$ cat config.mk
export PLATFORM = ihp-sg13g2
export DESIGN_NAME = output_port_unit
export DESIGN_NICKNAME = d
export VERILOG_FILES = /design/src/rtl/output_port_unit.sv
export SDC_FILE = /design/constraint.sdc
export NUM_CORES = 1
export LEC_CHECK = 0
export ABC_AREA = 0
export BUFFER_PORTS_ARGS = -buffer_cell sg13g2_buf_1
export CORE_UTILIZATION = 30
export CTS_BUF_LIST = sg13g2_buf_8 sg13g2_buf_16
export DETAILED_ROUTE_END_ITERATION = 12
export PLACE_DENSITY = 0.51
export SKIP_LAST_GASP = 1
export SLEW_MARGIN = 25
export SYNTH_ARGS = -nofsm -noshare
export SYNTH_HDL_FRONTEND = slang
export SYNTH_SLANG_ARGS = --single-unit
$ cat constraint.sdc
create_clock -name clk -period 4.3 [get_ports clk]
set_input_delay 0.86 -clock clk [delete_from_list [all_inputs] [get_ports clk]]
set_output_delay 0.86 -clock clk [all_outputs]
set_load 0.05 [all_outputs]
$ cat src/rtl/output_port_unit.sv
// Per-output-port allocator and credit-driven link driver for one router output.
// Round-robin grant, wormhole hold until tail, small output FIFO with cut-through bypass.
module output_port_unit #(
  parameter int NUM_PORTS  = 5,
  parameter int FLIT_W     = 32,
  parameter int FIFO_DEPTH = 4,
  parameter int CREDITS    = 4
) (
  input  logic                 clk,
  input  logic                 rst,
  input  logic [NUM_PORTS-1:0] i_req,
  output logic [NUM_PORTS-1:0] o_ack,
  output logic                 o_busy,
  output logic [2:0]           o_owner,
  input  logic                 i_flit_valid,
  input  logic [FLIT_W-1:0]    i_flit,
  output logic                 o_ready,
  output logic                 o_link_valid,
  output logic [FLIT_W-1:0]    o_link_flit,
  input  logic                 i_credit,
  output logic [1:0]           o_err
);
  localparam int             AW       = $clog2(FIFO_DEPTH);
  localparam logic [AW:0]    DEPTH_C  = FIFO_DEPTH[AW:0];
  localparam logic [3:0]     CRED_MAX = CREDITS[3:0];
  localparam logic [3:0]     NP_C     = NUM_PORTS[3:0];
  localparam logic [2:0]     NP_LAST  = 3'(NUM_PORTS - 1);

  typedef enum logic {S_IDLE, S_ACTIVE} state_t;

  state_t                 r_state;
  state_t                 w_state_next;
  logic [2:0]             r_rr_ptr;
  logic [NUM_PORTS-1:0]   r_ack;
  logic [2:0]             r_owner;
  logic [FLIT_W-1:0]      r_mem [FIFO_DEPTH];
  logic [AW-1:0]          r_wr_ptr;
  logic [AW-1:0]          r_rd_ptr;
  logic [AW:0]            r_count;
  logic [3:0]             r_credits;
  logic                   r_link_valid;
  logic [FLIT_W-1:0]      r_link_flit;
  logic [1:0]             r_err;

  logic [2*NUM_PORTS-1:0] w_req_dbl;
  logic [NUM_PORTS-1:0]   w_req_rot;
  logic                   w_gnt_found;
  logic [2:0]             w_gnt_off;
  logic [3:0]             w_gnt_sum;
  logic [2:0]             w_gnt_idx;
  logic [2:0]             w_ptr_next;
  logic [NUM_PORTS-1:0]   w_ack_onehot;
  logic                   w_grant;

  logic w_empty, w_full, w_credit_ok, w_pop_fifo, w_ready;
  logic w_push, w_bypass, w_store, w_send, w_drop, w_is_tail;

  // Rotate requests so bit 0 is the port at the RR pointer; lowest set bit wins.
  assign w_req_dbl = {i_req, i_req};
  assign w_req_rot = w_req_dbl[r_rr_ptr +: NUM_PORTS];

  always_comb begin
    w_gnt_found = 1'b0;
    w_gnt_off   = '0;
    for (int k = NUM_PORTS - 1; k >= 0; k--) begin
      if (w_req_rot[k]) begin
        w_gnt_found = 1'b1;
        w_gnt_off   = 3'(k);
      end
    end
  end

  assign w_gnt_sum  = {1'b0, r_rr_ptr} + {1'b0, w_gnt_off};
  assign w_gnt_idx  = (w_gnt_sum >= NP_C) ? 3'(w_gnt_sum - NP_C) : w_gnt_sum[2:0];
  assign w_ptr_next = (w_gnt_idx == NP_LAST) ? 3'd0 : w_gnt_idx + 3'd1;

  generate
    for (genvar gi = 0; gi < NUM_PORTS; gi++) begin : g_ack
      assign w_ack_onehot[gi] = (w_gnt_idx == 3'(gi));
    end
  endgenerate

  // Sends may use a credit arriving this cycle and may cut a flit straight through an empty FIFO.
  assign w_empty     = (r_count == '0);
  assign w_full      = (r_count == DEPTH_C);
  assign w_credit_ok = (r_credits != 4'd0) || i_credit;
  assign w_pop_fifo  = !w_empty && w_credit_ok;
  assign w_ready     = !w_full || w_pop_fifo;
  assign w_push      = i_flit_valid && w_ready && (r_state == S_ACTIVE);
  assign w_bypass    = w_empty && w_push && w_credit_ok;
  assign w_store     = w_push && !w_bypass;
  assign w_send      = w_pop_fifo || w_bypass;
  assign w_drop      = i_flit_valid && !w_push;
  assign w_is_tail   = i_flit[FLIT_W-1];

  always_ff @(posedge clk or posedge rst) begin
    if (rst) r_state <= S_IDLE;
    else     r_state <= w_state_next;
  end

  always_comb begin
    w_state_next = r_state;
    w_grant      = 1'b0;
    case (r_state)
      S_IDLE: begin
        if (w_gnt_found) begin
          w_grant      = 1'b1;
          w_state_next = S_ACTIVE;
        end
      end
      S_ACTIVE: begin
        if (w_push && w_is_tail) w_state_next = S_IDLE;
      end
      default: w_state_next = S_IDLE;
    endcase
  end

  always_ff @(posedge clk or posedge rst) begin
    if (rst) begin
      r_ack    <= '0;
      r_owner  <= '0;
      r_rr_ptr <= '0;
    end else begin
      r_ack <= w_grant ? w_ack_onehot : '0;
      if (w_grant) begin
        r_owner  <= w_gnt_idx;
        r_rr_ptr <= w_ptr_next;
      end
    end
  end

  always_ff @(posedge clk) begin
    if (w_store) r_mem[r_wr_ptr] <= i_flit;
  end

  always_ff @(posedge clk or posedge rst) begin
    if (rst) begin
      r_wr_ptr <= '0;
      r_rd_ptr <= '0;
      r_count  <= '0;
    end else begin
      if (w_store)    r_wr_ptr <= r_wr_ptr + 1'b1;
      if (w_pop_fifo) r_rd_ptr <= r_rd_ptr + 1'b1;
      case ({w_store, w_pop_fifo})
        2'b10:   r_count <= r_count + 1'b1;
        2'b01:   r_count <= r_count - 1'b1;
        default: r_count <= r_count;
      endcase
    end
  end

  always_ff @(posedge clk or posedge rst) begin
    if (rst) begin
      r_link_valid <= 1'b0;
      r_link_flit  <= '0;
    end else begin
      r_link_valid <= w_send;
      if (w_send) r_link_flit <= w_bypass ? i_flit : r_mem[r_rd_ptr];
    end
  end

  always_ff @(posedge clk or posedge rst) begin
    if (rst) begin
      r_credits <= CRED_MAX;
      r_err     <= '0;
    end else begin
      if (w_send && !i_credit) begin
        r_credits <= r_credits - 4'd1;
      end else if (i_credit && !w_send) begin
        if (r_credits == CRED_MAX) r_err[1] <= 1'b1;
        else                       r_credits <= r_credits + 4'd1;
      end
      if (w_drop) r_err[0] <= 1'b1;
    end
  end

  assign o_ack        = r_ack;
  assign o_busy       = (r_state == S_ACTIVE);
  assign o_owner      = r_owner;
  assign o_ready      = w_ready;
  assign o_link_valid = r_link_valid;
  assign o_link_flit  = r_link_flit;
  assign o_err        = r_err;

endmodule

After elaboration in Yosys (flattened, before gate mapping)
Memory sizes are Yosys's and may differ from the RTL's.
Index checks and enable logic that the tools add are counted.
{"block": "totals", "ff_bits": 58, "mem_bits_rw": 128, "output_inout_bits": 45, "word_cells": 85, "memories": 1}
{"name": "r_mem", "depth": 4, "width": 32, "rd": 1, "rd_clocked_by_memory_dff": 0, "wr": 1, "line_no": "36", "source": "logic [FLIT_W-1:0] r_mem [FIFO_DEPTH];"}
{"block": "classes", "addsub": 9, "n_lt_le_gt_ge": 1, "n_eq_ne": 9, "shift": 1, "muxes": 24, "bitwise": 2, "reduce_logical": 26}
{"op": "$mux W32", "count": 1}
{"op": "$mux W3", "count": 7}
{"op": "$mux W4", "count": 3}
{"op": "$logic_and A1 B1 Y1", "count": 10}
{"op": "$mux W1", "count": 10}
{"op": "$shiftx A10 B4 Y5", "count": 1}
{"op": "$add A3 B1 Y3 const B", "count": 2}
{"op": "$eq A3 B2 Y1 const B", "count": 2}
{"op": "$eq A3 B3 Y1 const B", "count": 2}
{"op": "$logic_not A1 Y1", "count": 6}
{"op": "$logic_not A3 Y1", "count": 2}
{"op": "$pmux W3 S2", "count": 1}
{"op": "$mux W5", "count": 1}
{"op": "$add A2 B1 Y2 const B", "count": 2}
{"op": "$add A3 B3 Y4", "count": 1}
{"op": "$add A4 B1 Y4 const B", "count": 1}
{"op": "$eq A4 B3 Y1 const B", "count": 1}
{"op": "$ge A4 B3 Y1 const B", "count": 1}
{"op": "$reduce_bool A2 Y1", "count": 2}
{"op": "$reduce_bool A4 Y1", "count": 1}
{"op": "$sub A4 B1 Y4 const B", "count": 1}
{"op": "$eq A3 B1 Y1 const B", "count": 1}
{"op": "$logic_or A1 B1 Y1", "count": 3}
{"op": "$reduce_and A3 Y1", "count": 1}
{"op": "8 further kinds", "count": 9}

Depth between registers and ports, before layout
Gate-level depths: netlist of the first run.
{"block": "logic_depth", "depth_word": 13, "mapped_depth": 12, "mapped_depth_nobuf": 8}

Worst setup path after synthesis of the first run
OpenSTA, ideal clock, no wires.
{"block": "synth_timing", "path_kind": "input port to output port", "startpoint": "in i_credit", "endpoint": "out o_ready", "t_arrival_ns": 1.626, "t_required_ns": 3.440, "setup_slack_ns": 1.814, "path_stages": 3, "n_path_buf": 1, "path_cell_list": "buf_1 -> nor4_2 -> nand3_1"}
{"block": "synth_via", "elab_chain_len": 3}
{"item": "from (decl)", "line_no": "20", "source": "input logic i_credit,"}
{"item": "$logic_or A1 B1 Y1", "line_no": "86", "source": "assign w_credit_ok = (r_credits != 4'd0) || i_credit;"}
{"item": "$logic_and A1 B1 Y1", "line_no": "87", "source": "assign w_pop_fifo = !w_empty && w_credit_ok;"}
{"item": "$logic_or A1 B1 Y1", "line_no": "88", "source": "assign w_ready = !w_full || w_pop_fifo;"}
{"item": "to (decl)", "line_no": "17", "source": "output logic o_ready,"}
Every way passes these cells.

Final worst setup path of the first run
Ends and elaborated chain as after synthesis.

==> results of run 1 <==
==> sequential cells by signal, summed over array words and instances (netlist names) <==
register / cells
o_ack: 5
o_link_valid: 1
r_credits: 4
r_wr_ptr: 2
r_count: 3
r_mem: 128
r_rd_ptr: 2
o_owner: 3
o_busy: 1
r_rr_ptr: 3
o_link_flit: 32
o_err: 2
==> logic make-up (layout without fill, tap and decap cells) <==
kind of cell              count (synthesis)  after routing  synth area share (%)
other                                     1            128               0.04490
and+or+nand+nor                          99             99                 5.489
DFF                                     186            186                 56.37
buffers and inverters                    93            238                 5.051
xor gates and xnor gates                 12             12                 1.078
muxes                                   178            178                 24.55
AOI/OAI and AO/OA                       117            117                 7.422
==> path summary, 6_finish.rpt <==
kind	cells after the start	startpoint	endpoint
setup / recovery	4	i_credit	o_ready
hold / removal	1	o_err[0]$_DFFE_PP0P_	o_err[0]$_DFFE_PP0P_
setup reg to reg	10	r_rr_ptr[0]$_DFFE_PP0P_	r_rr_ptr[1]$_DFFE_PP0P_
hold reg to reg	1	o_err[0]$_DFFE_PP0P_	o_err[0]$_DFFE_PP0P_
max in group asynchronous	6	rst	o_link_flit[12]$_DFFE_PP0P_
min in group asynchronous	2	rst	o_err[0]$_DFFE_PP0P_
==> stage by stage <==
| stage | util (%) | hold WS, ns | cells |
|---|---|---|---|
| 5_1_grt | 35.68 | 0.2896 | 958 |
| 3_5_place_dp | 32.80 | 0.2741 | 903 |
| 4_1_cts | 35.68 | 0.2816 | 958 |
| 6_report | 35.68 | 0.2789 | 958 |
| 3_3_place_gp | 32.80 | 0.2707 | 903 |
| 2_1_floorplan | - | 0.2820 | 813 |
==> area by class of cell <==
cell class,count,area [sq um]
Multi-Input combinational cell,406,6231
Sequential cell,186,9112
Clock buffer,49,1504
Timing Repair Buffer,146,1060
Clock inverter,6,32.66
Fill cell,3346,34390
Tie cell,128,929.0
Inverter,37,203.2
==> cell usage in the layout (no fill, tap or decap) <==
cell | synthesis | layout
o21ai_1 | 47 | 47
nand3_1 | 10 | 10
nor2b_1 | 11 | 11
buf_16 | 1 | 16
or2_1 | 6 | 6
mux4_1 | 37 | 37
nand2_2 | 1 | 1
xnor2_1 | 7 | 7
inv_1 | 36 | 42
a21oi_2 | 6 | 6
nor3_2 | 1 | 1
a21oi_1 | 18 | 18
or4_1 | 1 | 1
nor4_1 | 1 | 1
a221oi_1 | 2 | 2
mux2_1 | 141 | 141
inv_2 | 1 | 1
a22oi_1 | 35 | 35
tiehi | 1 | 128
and4_1 | 1 | 1
nand4_1 | 4 | 4
nand2b_1 | 8 | 8
nand2_1 | 21 | 21
buf_8 | 3 | 33
and2_1 | 8 | 8
a21o_1 | 9 | 9
nor3_1 | 2 | 2
nor4_2 | 1 | 1
xor2_1 | 5 | 5
dfrbpq_1 | 186 | 186
nor2_1 | 18 | 18
and3_1 | 3 | 3
buf_1 | 22 | 146
nand3b_1 | 2 | 2
==> critical path: stages <==
cell and delay (ns):
buf_1 0.07, nor4_2 0.20, nand3_1 0.21, buf_1 0.23
==> routing by layer <==
metal	part of all wire [%]	wire (um)
Metal5	0.020	6
Metal3	46	13620
Metal2	53	15620
Metal4	0.56	166
==> power by group <==
group          switching, uW  internal (uW)
clock                    544           1110
combinational           1180           1090
sequential               294           3460
==> impl_metrics.csv, run 1 <==
group,metric,value,unit
detailed_routing,first_pass_iters,4,
floorplan,tapCellCount,0,
sta,fanout_violations,1,
sta,rsz0062_at_grt,"false",
clock_tree,htree_num_levels,5,
sta,fmax,412.7,MHz
yosys,synth.area.top_cells,"dfrbpq_1, mux2_1, mux4_1, o21ai_1, a22oi_1",
floorplan,core_area,53460,sq um
clock_tree,cts_setup_buffers,0,
hold_path,hp-class,"register to register",
global_route,use_metal4,0,%
worst_setup_path,crit_required,3.44,ns
sta,maxSlewHeadroom,80.17,%
pwr,total_power,7676,uW
yosys,synth.top_cells.by_count,"dfrbpq_1, mux2_1, o21ai_1, mux4_1, inv_1",
finish,nets,995,
worst_setup_path,worstPathMaxFanout,4,
clock_tree,tritoncts,"done",
sta,min_period,2.423,ns
sta,min_period_over_period,56.35,%
detailed_routing,ant_nets,0,
detailed_routing,drt_iter0_drc,190,
floorplan,die_w,267.1,um
yosys,synth.avg_cell_area,23.57,sq um
pwr,power.density,402.5,nW/um^2
global_route,grt_pass1_vias,6253,
floorplan,die_y,267.1,um
finish,drive_gt1_share,6.159,%
floorplan,start_util,30.24,%
floorplan,io_pins,86,
global_route,antenna_found_initial,0,
pwr,p_leak,2.256,uW
worst_setup_path,critical_path_class,"primary input to output port",
sta,final_max_slew_viol_count,0,
global_route,metal2_usage,13.01,%
yosys,yosysMostFrequentCell,"dfrbpq_1",
global_route,grt_usage,5.494,%
clock_tree,cts_buffer_depth,3,
detailed_routing,wire_per_inst,30.71,um
clock_tree,clk_pin_slew,0.03,ns
clock_tree,clk_latency,0.37,ns
placement,place_ws,1.519,ns
detailed_routing,vias,5671,
placement,dpl-instance-area,17530,sq um
yosys,yosys.area.top_type_share,56.37,%
sta,setup-violations-final,0,
worst_setup_path,end_kind,"output port",
placement,dpl.hpwl,21.74,mm
clock_tree,clockRootBuffer,"buf_8",
global_route,grt_overflow,0,
detailed_routing,drc,0,
yosys,yosys.area.top_type,"dfrbpq_1",
sta,final-hold-violation-count,0,
global_route,top_usage_layer,"Metal2",
run,drv_cap,0,
clock_tree,cts_resized,0,
yosys,synth_ff_type,"dfrbpq_1",
run_status,status,"complete, but fails checks",
global_route,grt_use_metal3,9.310,%
yosys,yosysSeqAreaShare,56.37,%
worst_setup_path,start_kind,"primary input",
sta,fin_skew,0.004173,ns
sta,worst_slew_pin_slew,0.4971,ns
detailed_routing,drt_wl_total,29.42,mm
sta,layout_setup_ws,1.877,ns
clock_tree,postCtsHoldBufs,0,
placement,port_buffers,85,
finish,area_growth,17.97,%
clock_tree,clkSinkCount,186,
clock_tree,cts_made_buffers,49,
yosys,synthesis.area,16170,sq um
worst_setup_path,crit_arrival,1.56,ns
floorplan,die_area,71360,sq um
detailed_routing,vias_per_cell,5.920,
yosys,yosysUniqueCellTypes,36,
run_status,violations,"max-fanout violations",
sta,setup_tns,0,ns
placement,globalplace.congestion,0.4818,
global_route,grt_max_degree,17,
global_route,grt_pass1_wl,45.35,mm
floorplan,rows,61,
worst_setup_path,r2r_slack,2.18,ns
finish,insertedDiodeCount,0,
yosys,yosys_warnings,1,
yosys,synthCells,686,
yosys,ys_seq_elements,186,
finish,final_area,19070,sq um
pwr,ir_drop,3.967,mV
Note: power is estimated with default switching activity, not from simulation.
==> run 2: changes to the inputs <==
==> constraint.sdc (replaced) <==
create_clock -name clk -period 2.5 [get_ports clk]
set_input_delay 0.5 -clock clk [delete_from_list [all_inputs] [get_ports clk]]
set_output_delay 0.5 -clock clk [all_outputs]
set_load 0.05 [all_outputs]
==> impl_metrics.csv, run 2 (same netlist as run 1, synthesis figures left out) <==
group,metric,value,unit
run_status,status,"complete, but fails checks",
run_status,violations,"max-fanout violations",
sta,fmax,517.3,MHz
floorplan,die_area,71360,sq um
sta,min_period,1.933,ns
finish,utilization,35.77,%
finish,insertedDiodeCount,0,
clock_tree,cts_buffer_depth,3,
placement,dpl.hpwl,21.42,mm
sta,fin_skew,0.01559,ns
detailed_routing,first_pass_iters,4,
detailed_routing,wire_per_inst,30.32,um
worst_setup_path,timing.rr.end,"r_rr_ptr[1]$_DFFE_PP0P_",
worst_setup_path,end_kind,"register",
worst_setup_path,crit_arrival,2.18,ns
detailed_routing,vias_per_cell,5.922,
floorplan,io_pins,86,
floorplan,tapCellCount,0,
sta,final_max_slew_viol_count,0,
global_route,grt_overflow,0,
clock_tree,clk_latency,0.38,ns
worst_setup_path,critical_path_class,"register to register",
worst_setup_path,crit_required,2.75,ns
finish,final_area,19120,sq um
detailed_routing,ant_nets,0,
placement,globalplace.congestion,0.4839,
floorplan,die_w,267.1,um
worst_setup_path,start_kind,"register",
global_route,grt_max_degree,17,
floorplan,die_y,267.1,um
detailed_routing,drc,0,
worst_setup_path,rr_startpoint,"r_rr_ptr[1]$_DFFE_PP0P_",
sta,hold_ws,0.2801,ns
sta,fanout_violations,1,
clock_tree,clockRootBuffer,"buf_8",
finish,final_common_cell,"dfrbpq_1",
clock_tree,tritoncts,"done",
clock_tree,clkSinkCount,186,
pwr,ir_drop,3.996,mV
finish,drive_gt1_share,7.195,%
sta,final-hold-violation-count,0,
worst_setup_path,critical_path.startpoint,"r_rr_ptr[1]$_DFFE_PP0P_",
clock_tree,cts_setup_buffers,0,
finish,fin_cells,959,
placement,dpl.cell_count,904,
finish,fillers,3314,
floorplan,rows,61,
pwr,p_leak,2.264,uW
clock_tree,cts_made_buffers,49,
clock_tree,clk_pin_slew,0.03,ns
floorplan,start_util,30.24,%
worst_setup_path,crit_end,"r_rr_ptr[1]$_DFFE_PP0P_",
detailed_routing,vias,5679,
sta,worst_slew_pin_slew,0.4145,ns
detailed_routing,drt_wl_total,29.08,mm
clock_tree,cts_resized,0,
clock_tree,htree_num_levels,5,
sta,min_period_over_period,77.32,%
floorplan,core_area,53460,sq um
hold_path,hp-class,"register to register",
worst_setup_path,r2r_slack,0.57,ns
finish,nets,996,
worst_setup_path,worstPathMaxFanout,8,
sta,setup_tns,0,ns
clock_tree,postCtsHoldBufs,0,
detailed_routing,drt_iter0_drc,198,
global_route,grt_pass1_wl,44.55,mm
global_route,antenna_found_initial,0,
finish,area_growth,18.28,%
global_route,grt_usage,5.421,%
run,drv_cap,0,
sta,setup-violations-final,0,
finish,largest_register,"r_mem",
sta,rsz0062_at_grt,"false",
placement,port_buffers,85,
finish,largest_register_ffs,128,
pwr,power.density,691.3,nW/um^2
global_route,grt_pass1_vias,6249,
worst_setup_path,r2r_cells,10,
placement,dpl-instance-area,17590,sq um
finish,layout_common_cells,"dfrbpq_1, mux2_1, buf_1",
sta,maxSlewHeadroom,83.47,%
## run 2: cell count changes in the layout (fill, tap and decap cells not counted), sizes merged
| cell | delta |
|---|---|
| buf | +1 |
## run 2: how the worst min path moves through the flow
stage                                  start                  endpoint  slack (ns)  depth (start not counted)
finish                  o_err[1]$_DFFE_PP0P_      o_err[1]$_DFFE_PP0P_        0.28                          1
global route            o_err[0]$_DFFE_PP0P_      o_err[0]$_DFFE_PP0P_        0.30                          1
CTS                     o_err[0]$_DFFE_PP0P_      o_err[0]$_DFFE_PP0P_        0.28                          1
detailed placement      o_err[0]$_DFFE_PP0P_      o_err[0]$_DFFE_PP0P_        0.27                          1
global placement        o_err[0]$_DFFE_PP0P_      o_err[0]$_DFFE_PP0P_        0.27                          1
floorplan           r_credits[1]$_DFFE_PP0P_  r_credits[1]$_DFFE_PP0P_        0.28                          1
## run 2: layout make-up
class	instances	area (sq um)	share of cell area, %
Sequential cell	186	9112	47.65
Multi-Input combinational cell	406	6231	32.58
Clock buffer	49	1504	7.866
Timing Repair Buffer	147	1110	5.807
Tie cell	128	929.0	4.858
Inverter	37	203.2	1.063
Clock inverter	6	32.66	0.1708
## run 2: stage by stage
stage,worst slack [ns],total power [uW]
after detailed placement,0.3482,10470
final,0.5671,13220
after floorplan,0.6982,9612
after global placement,0.3828,10470
after CTS,0.5529,13350
after global routing,0.3980,13880
## run 2: critical path, stage by stage (launching register included)
cell and delay [ns]:
dfrbpq_1 0.28, buf_1 0.22, buf_2 0.16, nor2_1 0.06, a22oi_1 0.10, nand4_1 0.16
and2_1 0.12, a221oi_1 0.34, a21o_1 0.19, nand2_1 0.06, mux2_1 0.11
## run 2: report_power, final
part | switching [uW] | internal, uW
registers | 522 | 5950
logic | 2010 | 1900
clock network | 932 | 1910
## run 2: metal layers
layer | wire [um] | global-route usage, % | vias up
Metal1 | - | - | 3070
Metal2 | 15650 | 13.08 | 2587
Metal3 | 13280 | 8.995 | 22
Metal5 | 0 | 0 | -
Metal4 | 145 | 0 | 0
==> run 3: changes to the inputs <==
--- a/config.mk
+++ b/config.mk
@@ -10,7 +10,7 @@
 export CORE_UTILIZATION = 30
 export CTS_BUF_LIST = sg13g2_buf_8 sg13g2_buf_16
 export DETAILED_ROUTE_END_ITERATION = 12
-export PLACE_DENSITY = 0.51
+export PLACE_DENSITY = 0.52
 export SKIP_LAST_GASP = 1
 export SLEW_MARGIN = 25
 export SYNTH_ARGS = -nofsm -noshare
==> constraint.sdc (replaced) <==
create_clock -name clk -period 1.6 [get_ports clk]
set_input_delay 0.32 -clock clk [delete_from_list [all_inputs] [get_ports clk]]
set_output_delay 0.32 -clock clk [all_outputs]
set_load 0.05 [all_outputs]
==> impl_metrics.csv, run 3 (same netlist as run 1, synthesis figures left out) <==
group,metric,value,unit
floorplan,tapCellCount,0,
clock_tree,cts_made_buffers,49,
sta,final_max_slew_viol_count,0,
worst_setup_path,crit_arrival,1.83,ns
worst_setup_path,start_kind,"register",
pwr,ir_drop,16.62,mV
finish,nets,1099,
detailed_routing,wire_per_inst,28.64,um
placement,port_buffers,85,
placement,dpl-instance-area,18530,sq um
worst_setup_path,worstPathMaxFanout,7,
sta,setup-violations-final,0,
pwr,p_leak,2.201,uW
floorplan,die_area,71360,sq um
finish,largest_register,"r_mem",
global_route,grt_pass1_vias,6553,
placement,globalplace.congestion,0.4904,
hold_path,hp-class,"primary input to register",
clock_tree,clkSinkCount,186,
finish,final_area,20480,sq um
clock_tree,htree_num_levels,5,
worst_setup_path,crit_required,1.84,ns
global_route,grt_overflow,0,
sta,fanout_violations,1,
clock_tree,clockRootBuffer,"buf_8",
sta,min_period_over_period,99.00,%
pwr,power.density,1053,nW/um^2
run,drv_cap,0,
run_status,violations,"max-fanout violations",
sta,rsz0062_at_grt,"true",
detailed_routing,ant_nets,0,
placement,dpl.cell_count,985,
global_route,grt_usage,5.625,%
global_route,grt_max_degree,17,
sta,fin_skew,0.008020,ns
worst_setup_path,end_kind,"register",
finish,final_common_cell,"buf_1",
detailed_routing,vias,6054,
floorplan,io_pins,86,
finish,insertedDiodeCount,0,
global_route,antenna_found_initial,0,
finish,layout_common_cells,"buf_1, dfrbpq_1, mux2_1",
floorplan,die_w,267.1,um
clock_tree,tritoncts,"done",
clock_tree,postCtsHoldBufs,0,
finish,drive_gt1_share,12.71,%
clock_tree,cts_buffer_depth,3,
detailed_routing,drc,0,
global_route,grt_pass1_wl,46.47,mm
sta,worst_slew_pin_slew,0.2817,ns
sta,fmax,631.3,MHz
detailed_routing,drt_iter0_drc,168,
run_status,status,"complete, but fails checks",
worst_setup_path,critical_path_class,"register to register",
finish,area_growth,26.67,%
floorplan,rows,61,
finish,largest_register_ffs,128,
sta,min_period,1.584,ns
detailed_routing,drt_wl_total,30.42,mm
clock_tree,clk_pin_slew,0.03,ns
clock_tree,clk_latency,0.37,ns
detailed_routing,first_pass_iters,4,
sta,maxSlewHeadroom,88.76,%
detailed_routing,vias_per_cell,5.701,
placement,dpl.hpwl,22.53,mm
floorplan,core_area,53460,sq um
finish,fin_cells,1062,
floorplan,die_y,267.1,um
sta,final-hold-violation-count,0,
floorplan,start_util,30.24,%
==> run 3: changes by cell type in the layout (fill, tap and decap cells not counted), moves of 4 or more <==
cell	before	now
buf_4	2	10
buf_8	34	56
buf_1	137	190
nand2_1	21	17
nand2_2	1	5
buf_2	7	24
==> run 3: final timing paths <==
kind                            cells after the start                    start                           to  slack [ns]
worst max-delay path                               10  r_rr_ptr[2]$_DFFE_PP0P_       o_owner[0]$_DFFE_PP0P_        0.02
worst min-delay path                                3               i_flit[22]  o_link_flit[22]$_DFFE_PP0P_        0.16
worst max register to register                     10  r_rr_ptr[2]$_DFFE_PP0P_       o_owner[0]$_DFFE_PP0P_        0.02
worst min register to register                      1     o_err[1]$_DFFE_PP0P_         o_err[1]$_DFFE_PP0P_        0.28
max in group asynchronous                           4                      rst           o_ack[2]$_DFF_PP0_        0.85
min in group asynchronous                           2                      rst      r_rr_ptr[0]$_DFFE_PP0P_        0.37
==> run 3: repair_timing <==
action	4_1_cts	5_1_grt
pin swaps	6	14
gates resized for setup	10	27
setup buffers	7	15
endpoints found under the hold margin	0	0
endpoints found under the setup margin	12	95
==> run 3: worst max-delay path, stage by stage, from the launching register on <==
cell and delay [ns]:
dfrbpq_2 0.23, mux2_1 0.20, mux4_1 0.21, or2_1 0.14, o21ai_1 0.11, a22oi_1 0.11
buf_8 0.12, buf_8 0.07, nand2b_1 0.09, nand2b_1 0.10, o21ai_1 0.08
==> run 3: where the power goes <==
group,switching (uW),internal (uW)
combinational,3420,3590
clock,1500,2980
sequential,760,9300
total,5680,15900
==> run 3: layout make-up <==
type	instances	area [sq um]
Fill cell	3261	32980
Sequential cell	186	9117
Multi-Input combinational cell	406	6267
Timing Repair Buffer	250	2420
Clock buffer	49	1504
Tie cell	128	929.0
Inverter	37	206.8
Clock inverter	6	32.66
==> run 3: per-stage QoR <==
stage	worst slack, ns	hold WS, ns	utilization, %	TNS [ns]	power, uW
2_1_floorplan	-0.006910	0.2820	-	-0.009571	15040
3_3_place_gp	-0.1423	0.2732	34.65	-1.668	16900
3_5_place_dp	-0.2003	0.2740	34.65	-2.103	16930
4_1_cts	0.01058	0.1357	37.73	0	21580
5_1_grt	-0.1108	0.1576	38.31	-1.517	22660
6_report	0.01605	0.1646	38.31	0	21550
==> run 3: metal layers <==
| layer | track usage, % | up-vias | routed length [um] |
|---|---|---|---|
| Metal3 | 9.607 | 52 | 14160 |
| Metal1 | - | 3280 | - |
| Metal2 | 13.23 | 2722 | 16070 |
| Metal4 | 0 | 0 | 194 |
| Metal5 | 0 | - | 0 |
